## config.mk

```make
export PLATFORM = ihp-sg13g2
export DESIGN_NAME = async_fifo_wr_ctrl
export DESIGN_NICKNAME = d
export VERILOG_FILES = /design/src/rtl/async_fifo_pkg.sv /design/src/rtl/async_fifo_flop_sync.sv /design/src/rtl/async_fifo_wr_ctrl.sv
export SDC_FILE = /design/constraint.sdc
export NUM_CORES = 1
export LEC_CHECK = 0
export BUFFER_PORTS_ARGS = -buffer_cell sg13g2_buf_2
export CORE_MARGIN = 20
export CORE_UTILIZATION = 45
export CTS_CLUSTER_DIAMETER = 50
export CTS_CLUSTER_SIZE = 8
export DETAILED_ROUTE_END_ITERATION = 8
export GPL_TIMING_DRIVEN = 0
export HOLD_SLACK_MARGIN = 0.06
export PLACE_DENSITY = 0.71
export RECOVER_POWER = 25
export SLEW_MARGIN = 20
export SYNTH_ARGS = -nofsm -noshare
export SYNTH_HDL_FRONTEND = slang
export SYNTH_SLANG_ARGS = --single-unit
export TNS_END_PERCENT = 10
```

## constraint.sdc

```tcl
create_clock -name clk -period 1.82 [get_ports clk]
set_input_delay 0.182 -clock clk [delete_from_list [all_inputs] [get_ports clk]]
set_output_delay 0.182 -clock clk [all_outputs]
set_load 0.005 [all_outputs]
```

## src/rtl/async_fifo_pkg.sv

```systemverilog
// Shared types, default parameters and Gray-code helpers for the async FIFO.
package async_fifo_pkg;

  localparam int unsigned DEF_ADDR_W     = 4;
  localparam int unsigned DEF_SYNC_FLOPS = 2;

  // Widest pointer the helpers handle; narrower pointers are zero-extended.
  localparam int unsigned PTR_MAX_W = 16;

  typedef logic [PTR_MAX_W-1:0] ptr_t;

  // Binary to Gray; zero-extended upper bits stay zero.
  function automatic ptr_t bin2gray(input ptr_t b);
    return b ^ (b >> 1);
  endfunction

  // Gray to binary; zero-extended upper bits do not disturb the result.
  function automatic ptr_t gray2bin(input ptr_t g);
    ptr_t b;
    b[PTR_MAX_W-1] = g[PTR_MAX_W-1];
    for (int i = int'(PTR_MAX_W) - 2; i >= 0; i--) begin
      b[i] = b[i+1] ^ g[i];
    end
    return b;
  endfunction

endpackage

```

## src/rtl/async_fifo_flop_sync.sv

```systemverilog
// Single-bit multi-flop synchronizer into the clk domain.
module async_fifo_flop_sync #(
  parameter int unsigned FLOP_CNT = 2
) (
  input  logic clk,
  input  logic reset_n,
  input  logic d,
  output logic q
);

  logic [FLOP_CNT-1:0] sync_q;

  // Shift the asynchronous input through FLOP_CNT flops.
  always_ff @(posedge clk or negedge reset_n) begin
    if (!reset_n) begin
      sync_q <= '0;
    end else begin
      sync_q <= {sync_q[FLOP_CNT-2:0], d};
    end
  end

  assign q = sync_q[FLOP_CNT-1];

endmodule

```

## src/rtl/async_fifo_wr_ctrl.sv

```systemverilog
// Write-side pointer controller of the async FIFO (write clock domain only).
// Optional overflow checker: define ASYNC_FIFO_WR_OVERFLOW_CHK_EN.
module async_fifo_wr_ctrl
  import async_fifo_pkg::*;
#(
  parameter int unsigned ADDR_W     = DEF_ADDR_W,
  parameter int unsigned SYNC_FLOPS = DEF_SYNC_FLOPS,
  parameter int unsigned AFULL_LVL  = 12
) (
  input  logic              clk,
  input  logic              reset_n,
  input  logic              wr_en,
  input  logic [ADDR_W:0]   rd_gray_ptr,
  output logic              mem_we,
  output logic [ADDR_W-1:0] mem_waddr,
  output logic [ADDR_W:0]   wr_gray_ptr,
  output logic              full,
  output logic              almost_full,
  output logic [ADDR_W:0]   wr_level,
  output logic              overflow_err
);

  localparam int unsigned PTR_W = ADDR_W + 1;
  // Full when the write Gray pointer equals the read one with its two MSBs inverted.
  localparam logic [PTR_W-1:0] FULL_MASK = PTR_W'(3) << (ADDR_W - 1);

  logic [PTR_W-1:0] wbin;
  logic [PTR_W-1:0] wbin_next;
  logic [PTR_W-1:0] wgray_next;
  logic [PTR_W-1:0] rq;
  logic [PTR_W-1:0] rbin_s;
  logic [PTR_W-1:0] level_next;
  logic             accept_c;
  logic             full_next;
  logic             afull_next;

`ifdef ASSERT_ON
  if (!((SYNC_FLOPS == 2) || (SYNC_FLOPS == 3))) begin : g_bad_sync_flops
    $fatal(1, "async_fifo_wr_ctrl: SYNC_FLOPS must be 2 or 3");
  end
  if (!((AFULL_LVL >= 1) && (AFULL_LVL <= (1 << ADDR_W)))) begin : g_bad_afull_lvl
    $fatal(1, "async_fifo_wr_ctrl: AFULL_LVL out of range");
  end
`endif

  // Bring each read Gray pointer bit into the write domain.
  for (genvar i = 0; i < int'(PTR_W); i++) begin : g_rd_sync
    async_fifo_flop_sync #(
      .FLOP_CNT (SYNC_FLOPS)
    ) u_sync (
      .clk     (clk),
      .reset_n (reset_n),
      .d       (rd_gray_ptr[i]),
      .q       (rq[i])
    );
  end

  // Next pointer and flag/level evaluation against the synchronized read pointer.
  always_comb begin
    accept_c   = wr_en & ~full & reset_n;
    wbin_next  = wbin;
    if (accept_c) begin
      wbin_next = wbin + PTR_W'(1);
    end
    wgray_next = PTR_W'(bin2gray(PTR_MAX_W'(wbin_next)));
    rbin_s     = PTR_W'(gray2bin(PTR_MAX_W'(rq)));
    full_next  = (wgray_next == (rq ^ FULL_MASK));
    level_next = wbin_next - rbin_s;
    afull_next = (level_next >= PTR_W'(AFULL_LVL));
  end

  // Pointer, flag and level registers.
  always_ff @(posedge clk or negedge reset_n) begin
    if (!reset_n) begin
      wbin        <= '0;
      wr_gray_ptr <= '0;
      full        <= 1'b0;
      almost_full <= 1'b0;
      wr_level    <= '0;
    end else begin
      wbin        <= wbin_next;
      wr_gray_ptr <= wgray_next;
      full        <= full_next;
      almost_full <= afull_next;
      wr_level    <= level_next;
    end
  end

  assign mem_we    = accept_c;
  assign mem_waddr = wbin[ADDR_W-1:0];

`ifdef ASYNC_FIFO_WR_OVERFLOW_CHK_EN
  // Sticky record of any write attempted while full.
  always_ff @(posedge clk or negedge reset_n) begin
    if (!reset_n) begin
      overflow_err <= 1'b0;
    end else if (wr_en & full) begin
      overflow_err <= 1'b1;
    end
  end

`ifdef ASSERT_ON
  // Flag upstream logic that ignores full.
  always @(posedge clk) begin
    if (reset_n) begin
      assert (!(wr_en && full))
        else $error("async_fifo_wr_ctrl: write attempted while full");
    end
  end
`endif
`else
  assign overflow_err = 1'b0;
`endif

endmodule

```

# --- Word level (Yosys, flattened, before mapping) ---
# Index checks and enable logic that the tools add are counted.
word_totals:
  rom_bits: 0
  memories: 0
  out_inout_bits: 18
  word_cells: 24
  ram_bits: 0
  latch_bits: 0
  regBits: 27
  input_bits: 8
classes:
  order_cmp: 1
  bitwise_logic: 9
  n_addsub: 2
  div_mod_pow: 0
  mux: 1
  n_mul: 0
  eq_ne: 1
  n_reduce_logical: 0
  n_shift: 0
ops:
  columns: ["cell", "n"]
  rows:
  - ["$add 5x1->5 const B", 1]
  - ["$eq 5x5->1", 1]
  - ["$ge 5x4->1 const B", 1]
  - ["$mux 5", 1]
  - ["$sub 5x5->5", 1]
  - ["$xor 5x4->5", 1]
  - ["$xor 1x1->1", 4]
  - ["$and 1x1->1", 2]
  - ["$not 2->2", 1]
  - ["$not 1->1", 1]

# --- Longest topological paths before layout ---
# Gate-level depths: netlist of run 1.
depth:
  ltp_word: 6
  ltp_mapped: 12
  ltp_nobuf: 10

# --- Modules after synthesis ---
# Synthesis of run 1 repeated with hierarchy kept, for this count alone.
hier_totals:
  cells_unflattened: 157
  hier_area_um2: 2685.2
modules_own_cells:
  columns: ["module", "area_per_inst_um2", "instances", "cells_per_inst", "seq_area_each_um2"]
  rows:
  - ["async_fifo_wr_ctrl", 2195.3, 1, 147, 783.8]
  - ["async_fifo_flop_sync", 98.0, 5, 2, 98.0]

# --- Worst setup path before layout of run 1 ---
# No wires, ideal clock.
synth_timing:
  kind: "register to register"
  from: "reg g_rd_sync[3].u_sync.sync_q[1]"
  to: "reg almost_full"
  setup_time_ns: 0.127
  period_less_slack_ns: 1.635
  arrival_time_ns: 1.508
  slack_ns: 0.185
  required_time_ns: 1.693
  n_path_buf: 0
  stages_incl_launch_ff: 10
  cell_sequence: "dfrbpq_1 xnor2_1 xor2_1 a221oi_1 nor4_2 or2_1 nor3_1 a21oi_1 nand4_1 o21ai_1"
synth_via:
  elab_chain_len: 6
synth_rtl:
  columns: ["element", "line_no", "rtl"]
  rows:
  - ["from (decl)", "async_fifo_flop_sync.sv:11", "logic [FLOP_CNT-1:0] sync_q;"]
  - ["from (signal assigned)", "async_fifo_flop_sync.sv:18", "sync_q <= {sync_q[FLOP_CNT-2:0], d};"]
  - ["$xor 1x1->1 (*)", "async_fifo_pkg.sv:22", "b[i] = b[i+1] ^ g[i];"]
  - ["$xor 1x1->1 (3 in series)", "async_fifo_pkg.sv:22", null]
  - ["$sub 5x5->5 (*)", "async_fifo_wr_ctrl.sv:68", "level_next = wbin_next - rbin_s;"]
  - ["$ge 5x4->1 (*)", "async_fifo_wr_ctrl.sv:69", "afull_next = (level_next >= PTR_W'(AFULL_LVL));"]
  - ["named net afull_next", "async_fifo_wr_ctrl.sv:35", "logic afull_next;"]
  - ["to (signal assigned)", "async_fifo_wr_ctrl.sv:84", "almost_full <= afull_next;"]
  - ["to (decl)", "async_fifo_wr_ctrl.sv:18", "output logic almost_full,"]
# Mark *: on every way through the listed nets, which the timed path passes. The rest lies on a longest branch.

# --- Final worst setup path of run 1 ---
layout_timing:
  from: "reg full"
  to: "reg wr_level[4]"
layout_via:
  elab_chain_len: 5
layout_rtl:
  columns: ["element", "line_no", "rtl"]
  rows:
  - ["from (decl)", "async_fifo_wr_ctrl.sv:17", "output logic full,"]
  - ["from (signal assigned)", "async_fifo_wr_ctrl.sv:83", "full <= full_next;"]
  - ["$not 1->1", "async_fifo_wr_ctrl.sv:60", "accept_c = wr_en & ~full & reset_n;"]
  - ["$and 1x1->1 (2 in series)", "async_fifo_wr_ctrl.sv:60", null]
  - ["$mux 5", "async_fifo_wr_ctrl.sv:62", "if (accept_c) begin"]
  - ["$sub 5x5->5", "async_fifo_wr_ctrl.sv:68", null]
  - ["named net level_next[4]", "async_fifo_wr_ctrl.sv:32", "logic [PTR_W-1:0] level_next;"]
  - ["to (signal assigned)", "async_fifo_wr_ctrl.sv:85", "wr_level <= level_next;"]
  - ["to (decl)", "async_fifo_wr_ctrl.sv:19", "output logic [ADDR_W:0] wr_level,"]
# The timed path passes the listed nets, and every way through them passes these cells.

==> flow_summary.yaml, run 1 <==
run_status:
  status: "finished, final reports clean"
pwr:
  peakVddDrop_uv: 5880
  p_per_area_nw_per_um2: 729
  leakage_nw: 151
finish:
  areaGrowthSynthToFinish_pct: 29.6
  drive_gt1_share_pct: 21.0
  layout.nets: 256
  utilization_pct: 63.6
  n_antenna_cell: 0
clock_network:
  htree_num_levels: 2
  cts.root.buffer_cell: "buf_4"
  cts.path.max_buffers: 2
  clk_pin_slew_ns: 0.05
  cts_tree: "done"
  insertion_delay_ns: 0.20
  cts.sinks: 26
  cts_made_buffers: 5
floorplan:
  die_h_um: 118
  die_area_um2: 13900
  start_util_pct: 49.1
  rows: 19
  num_tap_cells: 0
  io_pins: 26
  coreArea_um2: 5550
  die_w_um: 118
drt:
  wl_metal3_um: 2520
  wl_metal2_um: 2920
  drc_errors: 0
  drt_iter0_markers: 142
  vias_per_cell: 6.25
  routedWlPerCell_um: 23.8
  drtPass1Iterations: 4
  dr_wl_metal4_um: 467
  vias: 1550
  wl_um: 5910
  ant_nets: 0
critical_path:
  startpoint_type: "flip-flop"
  worstPathBufferInverterCount: 5
  critPathArrivalTime_ns: 1.87
  worstSetupStartpoint: "full"
  crit_path_top_delay_cell: "nor4_2"
  r2r_start: "full"
  r2r_end: "wr_level[4]"
  path_max_fanout: 6
  worstSetupEndpointType: "flip-flop"
  r2r_cells: 14
  critPathMaxStageDelay_ns: 0.19
  path_cells: "nand3b_1 > buf_2 > buf_8 > buf_16 > a221oi_1 > nor3_2 > nor4_2 > buf_2 > or2_1 > buf_1 > o21ai_1 > nand2_1 > o21ai_1 > xnor2_1"
  required_ns: 1.89
  r2r_slack_ns: 0.02
  crit_type: "reg -> reg"
  path_delay_family: "simple AND/OR/NAND/NOR gates"
sta:
  setup_tns_ns: 0
  slew_headroom_pct: 90.2
  setup_viol: 0
  worstMarginPinSlew_ns: 0.245
  hold_viol: 0
  slew_viol_final: 0
  rsz0062_at_grt: "true"
  fmax_ghz: 0.555
  fin_crit_ns: 1.80
  finalClockSkew_ns: 0.00899
  whs_ns: 0.198
  fin_crit_sh_pct: 99.0
  drv_fanout: 0
global_routing:
  antenna_found_initial: 0
  grt_pass1_vias: 1371
  grt_pass1_wl_um: 8450
  grt_max_degree: 9
  overflow: 0
  grt_usage_pct: 5.44
synthesis:
  ys.flop_type: "dfrbpq_1"
  synth_top_area_share_pct: 46.8
  synth_cell_types: 28
  seq_area_frac_synth_pct: 46.8
  synth_area_leaders: "dfrbpq_1 47%, xnor2_1 11%, o21ai_1 4.7%, nand2_1 4.0%, nor2_1 3.7%"
  ys_ff_latch: 26
  syn-instance-count: 172
  synth.most_common_cell: "dfrbpq_1"
  mappedNetlistArea_um2: 2720
  ys_top_cells_by_count: "26 x dfrbpq_1, 20 x xnor2_1, 15 x nand2_1"
  avgSynthCellArea_um2: 15.8
  ys_warn_count: 1
  post-synth-top-area-cell: "dfrbpq_1"
  synth_nets: 180
job:
  maxCapViolations: 0
placed_design:
  io_buffers: 24
  gp_congestion: 0.477
  dp_hpwl_um: 3750
min_path:
  holdPathEnd: "g_rd_sync[2].u_sync.sync_q[1]"
  hold_class: "reg -> reg"
  hold_depth: 0
  hp-start: "g_rd_sync[2].u_sync.sync_q[0]"
-- worst max-delay path by stage --
stage	endpoint	slack, ns	cells after the start
finish	wr_level[4]	0.02	14
global route	almost_full	-0.11	13
CTS	almost_full	0.002	12
detailed placement	almost_full	-0.54	16
global placement	almost_full	-0.41	12
floorplan	almost_full	0.19	9
-- timing repair --
item / 4_1_cts / 5_1_grt
setup buffers: 10 / 17
cloned: 0 / 0
pin swaps: 4 / 14
hold buffers: 5 / 0
gates resized for setup: 7 / 15
endpoints found under the hold margin: 5 / 0
endpoints found under the setup margin: 3 / 2
-- final cells by class --
class                   count  area (um2)
fillers                   265        2020
multi-input cells         125        1360
flip-flops and latches     26        1270
repair buffers             69         659
plain buffers               8        78.0
clock buffers               5        72.6
inverters                  12        67.1
clock inverters             2        10.9
tie cells                   1        7.26
-- placed cells by master, fill, tap and decap left out, types with 3 or more instances in the layout --
cell	count
a21oi_1	8
buf_2	34
buf_4	5
dfrbpq_1	26
nand2b_1	3
xnor2_1	20
a22oi_1	5
nor3_1	3
nand4_1	4
buf_1	35
nand2_1	13
a21o_1	4
nor3_2	5
inv_1	13
nand3b_1	4
o21ai_1	14
or2_1	4
a221oi_1	3
dlygate4sd3_1	5
nand3_1	5
nor2_1	14
-- cell families (layout without fill, tap and decap cells) --
group | count (synthesis) | after routing | synth area share (%)
and+or+nand+nor | 67 | 67 | 22.5
AOI/OAI and AO/OA | 34 | 34 | 12.8
DFF | 26 | 26 | 46.8
xor gates and xnor gates | 22 | 22 | 11.7
buffers and inverters | 20 | 96 | 4.66
muxes | 2 | 2 | 1.33
other | 1 | 1 | 0.267
-- worst register-to-register path, stage by stage (launching register included) --
cell,delay [ns]
dfrbpq_1,0.18
nand3b_1,0.10
buf_2,0.14
buf_8,0.10
buf_16,0.07
a221oi_1,0.16
nor3_2,0.08
nor4_2,0.19
buf_2,0.16
or2_1,0.15
buf_1,0.09
o21ai_1,0.06
nand2_1,0.05
o21ai_1,0.06
xnor2_1,0.10
-- report_power, final --
group,internal [mW],switching [mW]
logic,0.571,0.708
clock network,0.105,0.121
registers,1.03,0.0373
total,1.71,0.867
-- routing by layer --
| layer | global-route usage (%) | vias up | share of wire (%) |
|---|---|---|---|
| Metal1 | - | 756 | - |
| Metal2 | 14.2 | 707 | 49 |
| Metal3 | 7.86 | 87 | 43 |
| Metal4 | 0.614 | 0 | 7.9 |
| Metal5 | 0 | - | 0 |
-- registers in the layout, summed over array words and instances, names as in the netlist --
signal                   count
g_rd_sync.u_sync.sync_q     10
wr_level                     5
wr_gray_ptr                  4
almost_full                  1
wbin                         5
full                         1
-- through the flow --
step	area, um2	instances	setup WS, ns	power (mW)
6_report	3530	248	0.0175	2.57
5_1_grt	3530	248	-0.108	2.73
4_1_cts	3320	232	0.00151	2.41
3_5_place_dp	3040	210	-0.536	2.13
3_3_place_gp	2940	196	-0.411	2.05
2_1_floorplan	2720	172	0.185	1.79
Power figures use the tool's default switching activity.
==> inputs of run 2 (changes only) <==
--- a/config.mk
+++ b/config.mk
@@ -12,9 +12,9 @@
 export CTS_CLUSTER_SIZE = 8
 export DETAILED_ROUTE_END_ITERATION = 8
 export GPL_TIMING_DRIVEN = 0
-export HOLD_SLACK_MARGIN = 0.06
 export PLACE_DENSITY = 0.71
 export RECOVER_POWER = 25
+export REMOVE_ABC_BUFFERS = 1
 export SLEW_MARGIN = 20
 export SYNTH_ARGS = -nofsm -noshare
 export SYNTH_HDL_FRONTEND = slang
==> flow_summary.yaml, run 2 (same netlist as run 1, synthesis figures left out) <==
run_status:
  status: "finished, violations left"
  violations: "setup timing"
global_routing:
  grt_pass1_wl_um: 8910
  grt_max_degree: 9
  overflow: 0
  grt_pass1_vias: 1435
  grt_usage_pct: 5.84
  antenna_found_initial: 0
pwr:
  p_comb_share_pct: 49.5
  p_per_area_nw_per_um2: 743
  power_frac_seq_pct: 41.8
  leakage_nw: 153
  switching_share_pct: 33.9
  peakVddDrop_uv: 5680
  p_total_mw: 2.56
  p_clk_share_pct: 8.7
  internal_power_mw: 1.69
  switchingPower_mw: 0.868
placed_design:
  dp_slack_ns: -0.603
  gp_congestion: 0.480
  dp_hpwl_um: 3730
  place_area_um2: 3020
  io_buffers: 24
drt:
  dr_wl_metal4_um: 856
  wl_metal3_um: 2470
  wl_um: 6180
  vias: 1629
  drc_errors: 0
  wl_metal2_um: 2840
  vias_per_cell: 6.52
  drt_iter0_markers: 207
  ant_nets: 0
  drtPass1Iterations: 4
  routedWlPerCell_um: 24.7
floorplan:
  coreArea_um2: 5550
  num_tap_cells: 0
  die_w_um: 118
  rows: 19
  start_util_pct: 49.1
  io_pins: 26
  die_h_um: 118
  die_area_um2: 13900
sta:
  hold_viol: 0
  finalClockSkew_ns: 0.00680
  rsz0062_at_grt: "true"
  setup_viol: 2
  slew_headroom_pct: 90.7
  setup_slack_ns: -0.0610
  slew_viol_final: 0
  whs_ns: 0.0669
  fmax_ghz: 0.532
  fin_crit_ns: 1.88
  fin_crit_sh_pct: 103
  worstMarginPinSlew_ns: 0.234
  drv_fanout: 0
clock_network:
  cts_tree: "done"
  clk_pin_slew_ns: 0.05
  cts.sinks: 26
  cts.root.buffer_cell: "buf_4"
  insertion_delay_ns: 0.20
  htree_num_levels: 2
  hold_buffers: 0
  cts_made_buffers: 5
  cts.path.max_buffers: 2
critical_path:
  r2r_cells: 13
  path_delay_family: "simple AND/OR/NAND/NOR gates"
  worstPathBufferInverterCount: 4
  worst-path-stages: 13
  path_max_fanout: 8
  path_cells: "buf_8 > xnor2_1 > buf_2 > buf_1 > mux2_1 > a21o_1 > nor4_2 > buf_4 > or2_1 > nor3_1 > a22oi_1 > nand2_1 > o21ai_1"
  critPathMaxStageDelay_ns: 0.21
  critPathArrivalTime_ns: 1.94
  startpoint_type: "flip-flop"
  required_ns: 1.87
  crit_path_top_delay_cell: "dfrbpq_2"
  crit_type: "reg -> reg"
  worstSetupEndpointType: "flip-flop"
finish:
  mostFrequentLayoutCells: "46 x buf_1, 28 x buf_2, 25 x dfrbpq_1, 20 x xnor2_1"
  utilization_pct: 62.1
  drive_gt1_share_pct: 18.0
  layout.cells.most_common: "buf_1"
  num-fill-cells: 275
  stdcell_area_um2: 3450
  largest_register_ffs: 10
  reg.largest.list: "g_rd_sync.u_sync.sync_q (10), wbin (5), wr_level (5)"
  n_antenna_cell: 0
  layout.nets: 258
  areaGrowthSynthToFinish_pct: 26.6
  regMostFlops: "g_rd_sync.u_sync.sync_q"
min_path:
  hold_class: "in -> reg"
  hold_depth: 1
job:
  maxCapViolations: 0
run 2: metrics by stage:
| stage | TNS (ns) | cells |
|---|---|---|
| after floorplan | 0 | 164 |
| after global placement | -2.87 | 188 |
| after detailed placement | -1.91 | 207 |
| after CTS | 0 | 243 |
| after global routing | -0.315 | 250 |
| final | -0.0738 | 250 |
run 2: final timing paths:
check / startpoint / to / slack, ns
worst max-delay path: g_rd_sync[4].u_sync.sync_q[1] / almost_full / -0.06
worst min-delay path: rd_gray_ptr[4] / g_rd_sync[4].u_sync.sync_q[0] / 0.07
worst max register to register: g_rd_sync[4].u_sync.sync_q[1] / almost_full / -0.06
worst min register to register: g_rd_sync[1].u_sync.sync_q[0] / g_rd_sync[1].u_sync.sync_q[1] / 0.20
max in group asynchronous: reset_n / g_rd_sync[0].u_sync.sync_q[1] / 1.35
min in group asynchronous: reset_n / wr_gray_ptr[0] / 0.29
run 2: layout make-up:
| cell class | count | area, um2 | share of cell area (%) |
|---|---|---|---|
| Clock buffer | 5 | 72.6 | 2.10 |
| Clock inverter | 2 | 10.9 | 0.316 |
| Inverter | 12 | 67.1 | 1.95 |
| Multi-Input combinational cell | 125 | 1330 | 38.5 |
| Sequential cell | 26 | 1280 | 37.0 |
| Tie cell | 1 | 7.26 | 0.210 |
| Timing Repair Buffer | 79 | 688 | 19.9 |
run 2: layer usage:
| layer | global-route usage [%] | vias to the layer above | share of wire [%] |
|---|---|---|---|
| Metal2 | 15.1 | 723 | 46 |
| Metal1 | - | 766 | - |
| Metal3 | 8.27 | 138 | 40 |
| Metal4 | 0.990 | 2 | 14 |
| Metal5 | 0 | - | 0.18 |
run 2: what timing repair did:
item	in CTS	in global routing
gates resized for setup	8	11
pin swaps	5	6
setup buffers	30	11
setup endpoints to repair	4	4
run 2: power by group through the flow:
stage | Sequential [mW] | Combinational, mW | Clock (mW)
finish | 1.07 | 1.27 | 0.222
global route | 1.08 | 1.37 | 0.251
CTS | 1.07 | 1.14 | 0.230
detailed placement | 1.08 | 1.04 | 0
global placement | 1.15 | 0.883 | 0
floorplan | 1.14 | 0.633 | 0
==> inputs of run 3 (changes only) <==
==> constraint.sdc (replaced) <==
create_clock -name clk -period 1.82 [get_ports clk]
set_input_delay 0.364 -clock clk [delete_from_list [all_inputs] [get_ports clk]]
set_output_delay 0.364 -clock clk [all_outputs]
set_load 0.005 [all_outputs]
==> flow_summary.yaml, run 3 (same netlist as run 1, synthesis figures left out) <==
run_status:
  status: "finished, violations left"
  violations: "setup timing"
clock_network:
  insertion_delay_ns: 0.20
  htree_num_levels: 2
  clk_pin_slew_ns: 0.05
  cts_made_buffers: 5
  cts.root.buffer_cell: "buf_4"
  cts.path.max_buffers: 2
  cts.sinks: 26
  cts_tree: "done"
  hold_buffers: 0
global_routing:
  grt_max_degree: 9
  grt_pass1_wl_um: 9030
  antenna_found_initial: 0
  overflow: 0
  grt_usage_pct: 5.91
  grt_pass1_vias: 1472
finish:
  n_antenna_cell: 0
  reg.largest.list: "g_rd_sync.u_sync.sync_q (10), wbin (5), wr_level (5)"
  layout.cells.most_common: "buf_1"
  ff_latch_area_um2: 1280
  areaGrowthSynthToFinish_pct: 30.9
  multi_input_area_um2: 1340
  final_cells: 258
  mostFrequentLayoutCells: "49 x buf_1, 31 x buf_2, 24 x dfrbpq_1, 20 x xnor2_1, 14 x o21ai_1"
  regMostFlops: "g_rd_sync.u_sync.sync_q"
  layout.nets: 266
  largest_register_ffs: 10
  drive_gt1_share_pct: 20.5
  num-fill-cells: 261
  stdcell_area_um2: 3570
critical_path:
  r2r_end: "almost_full"
  worstSetupStartpoint: "g_rd_sync[4].u_sync.sync_q[1]"
  startpoint_type: "flip-flop"
  required_ns: 1.89
  critPathArrivalTime_ns: 1.96
  worstSetupEndpointType: "flip-flop"
  r2r_start: "g_rd_sync[4].u_sync.sync_q[1]"
  path_max_fanout: 6
  crit_type: "reg -> reg"
  r2r_slack_ns: -0.07
  r2r_cells: 13
  path_cells: "buf_8 > xnor2_1 > buf_2 > xor2_1 > buf_1 > a221oi_1 > nor4_2 > buf_4 > buf_2 > a22oi_1 > o21ai_1 > and3_1 > o21ai_1"
  critPathMaxStageDelay_ns: 0.22
  crit_path_top_delay_cell: "nor4_2"
floorplan:
  coreArea_um2: 5550
  die_h_um: 118
  die_area_um2: 13900
  start_util_pct: 49.1
  rows: 19
  io_pins: 26
  num_tap_cells: 0
  die_w_um: 118
drt:
  drc_errors: 0
  dr_wl_metal4_um: 1030
  drtPass1Iterations: 4
  wl_metal3_um: 2620
  wl_um: 6470
  vias: 1699
  routedWlPerCell_um: 25.1
  drt_iter0_markers: 137
  vias_per_cell: 6.59
  ant_nets: 0
  wl_metal2_um: 2810
pwr:
  p_clk_share_pct: 8.4
  internal_power_mw: 1.73
  peakVddDrop_uv: 6430
  leakage_nw: 150
  switching_share_pct: 33.9
  power_frac_seq_pct: 40.9
  switchingPower_mw: 0.886
  p_per_area_nw_per_um2: 734
  p_comb_share_pct: 50.6
  p_total_mw: 2.62
sta:
  worstMarginPinSlew_ns: 0.224
  setup_viol: 1
  slew_viol_final: 0
  whs_ns: 0.197
  setup_tns_ns: -0.0694
  slew_headroom_pct: 91.1
  fin_crit_sh_pct: 104
  setup_slack_ns: -0.0694
  finalClockSkew_ns: 0.00595
  drv_fanout: 0
  fmax_ghz: 0.529
  rsz0062_at_grt: "true"
  hold_viol: 0
  fin_crit_ns: 1.89
placed_design:
  io_buffers: 24
  gp_congestion: 0.480
  place_area_um2: 3020
  placed_cells: 207
  dp_hpwl_um: 3730
min_path:
  hp-start: "g_rd_sync[1].u_sync.sync_q[0]"
  hold_depth: 0
  holdPathEnd: "g_rd_sync[1].u_sync.sync_q[1]"
  hold_class: "reg -> reg"
job:
  maxCapViolations: 0
[run 3: cell types whose count changed in the layout (fill, tap and decap cells not counted), sizes merged]
cell	change
buf	+8
[run 3: per-stage QoR]
stage	setup WS, ns	utilization (%)
4_1_cts	0.00970	61.1
6_report	-0.0694	64.2
5_1_grt	-0.167	64.2
3_5_place_dp	-0.785	54.4
3_3_place_gp	-0.918	51.9
2_1_floorplan	-0.143	-
[run 3: cell type report]
class / count / area share (%)
sequential: 26 / 35.8
inverter: 12 / 1.98
multi-input combinational: 125 / 37.7
clock buffer: 5 / 2.04
timing repair buffer: 87 / 22.0
tie: 1 / 0.204
clock inverter: 2 / 0.305
[run 3: power groups by stage]
stage	combinational, mW	sequential, mW	clock, mW
after floorplan	0.633	1.14	0
after global placement	0.883	1.15	0
after detailed placement	1.04	1.08	0
after CTS	1.17	1.07	0.230
after global routing	1.42	1.08	0.255
final	1.32	1.07	0.221
[run 3: how the worst max path moves through the flow]
stage,to,slack [ns]
after floorplan,almost_full,-0.14
after global placement,almost_full,-0.92
after detailed placement,almost_full,-0.79
after CTS,almost_full,0.01
after global routing,almost_full,-0.17
final,almost_full,-0.07
[run 3: timing repair]
item	CTS	global route
setup buffers	35	14
gates resized for setup	11	21
setup endpoints to repair	5	4
pin swaps	9	10
[run 3: layer usage]
| layer | share of wire (%) | vias to the layer above | track usage (%) |
|---|---|---|---|
| Metal5 | 0.077 | - | 0 |
| Metal4 | 16 | 2 | 1.02 |
| Metal3 | 41 | 179 | 8.55 |
| Metal2 | 43 | 740 | 15.0 |
| Metal1 | - | 778 | - |
[run 3: worst max-delay path, delay by kind of cell, from the launching register on]
family | cells | cell delay (ns)
buffers and inverters | 5 | 0.57
AO/OA/AOI/OAI | 4 | 0.38
AND/OR/NAND/NOR | 2 | 0.37
XOR/XNOR | 2 | 0.25
flip-flops | 1 | 0.20
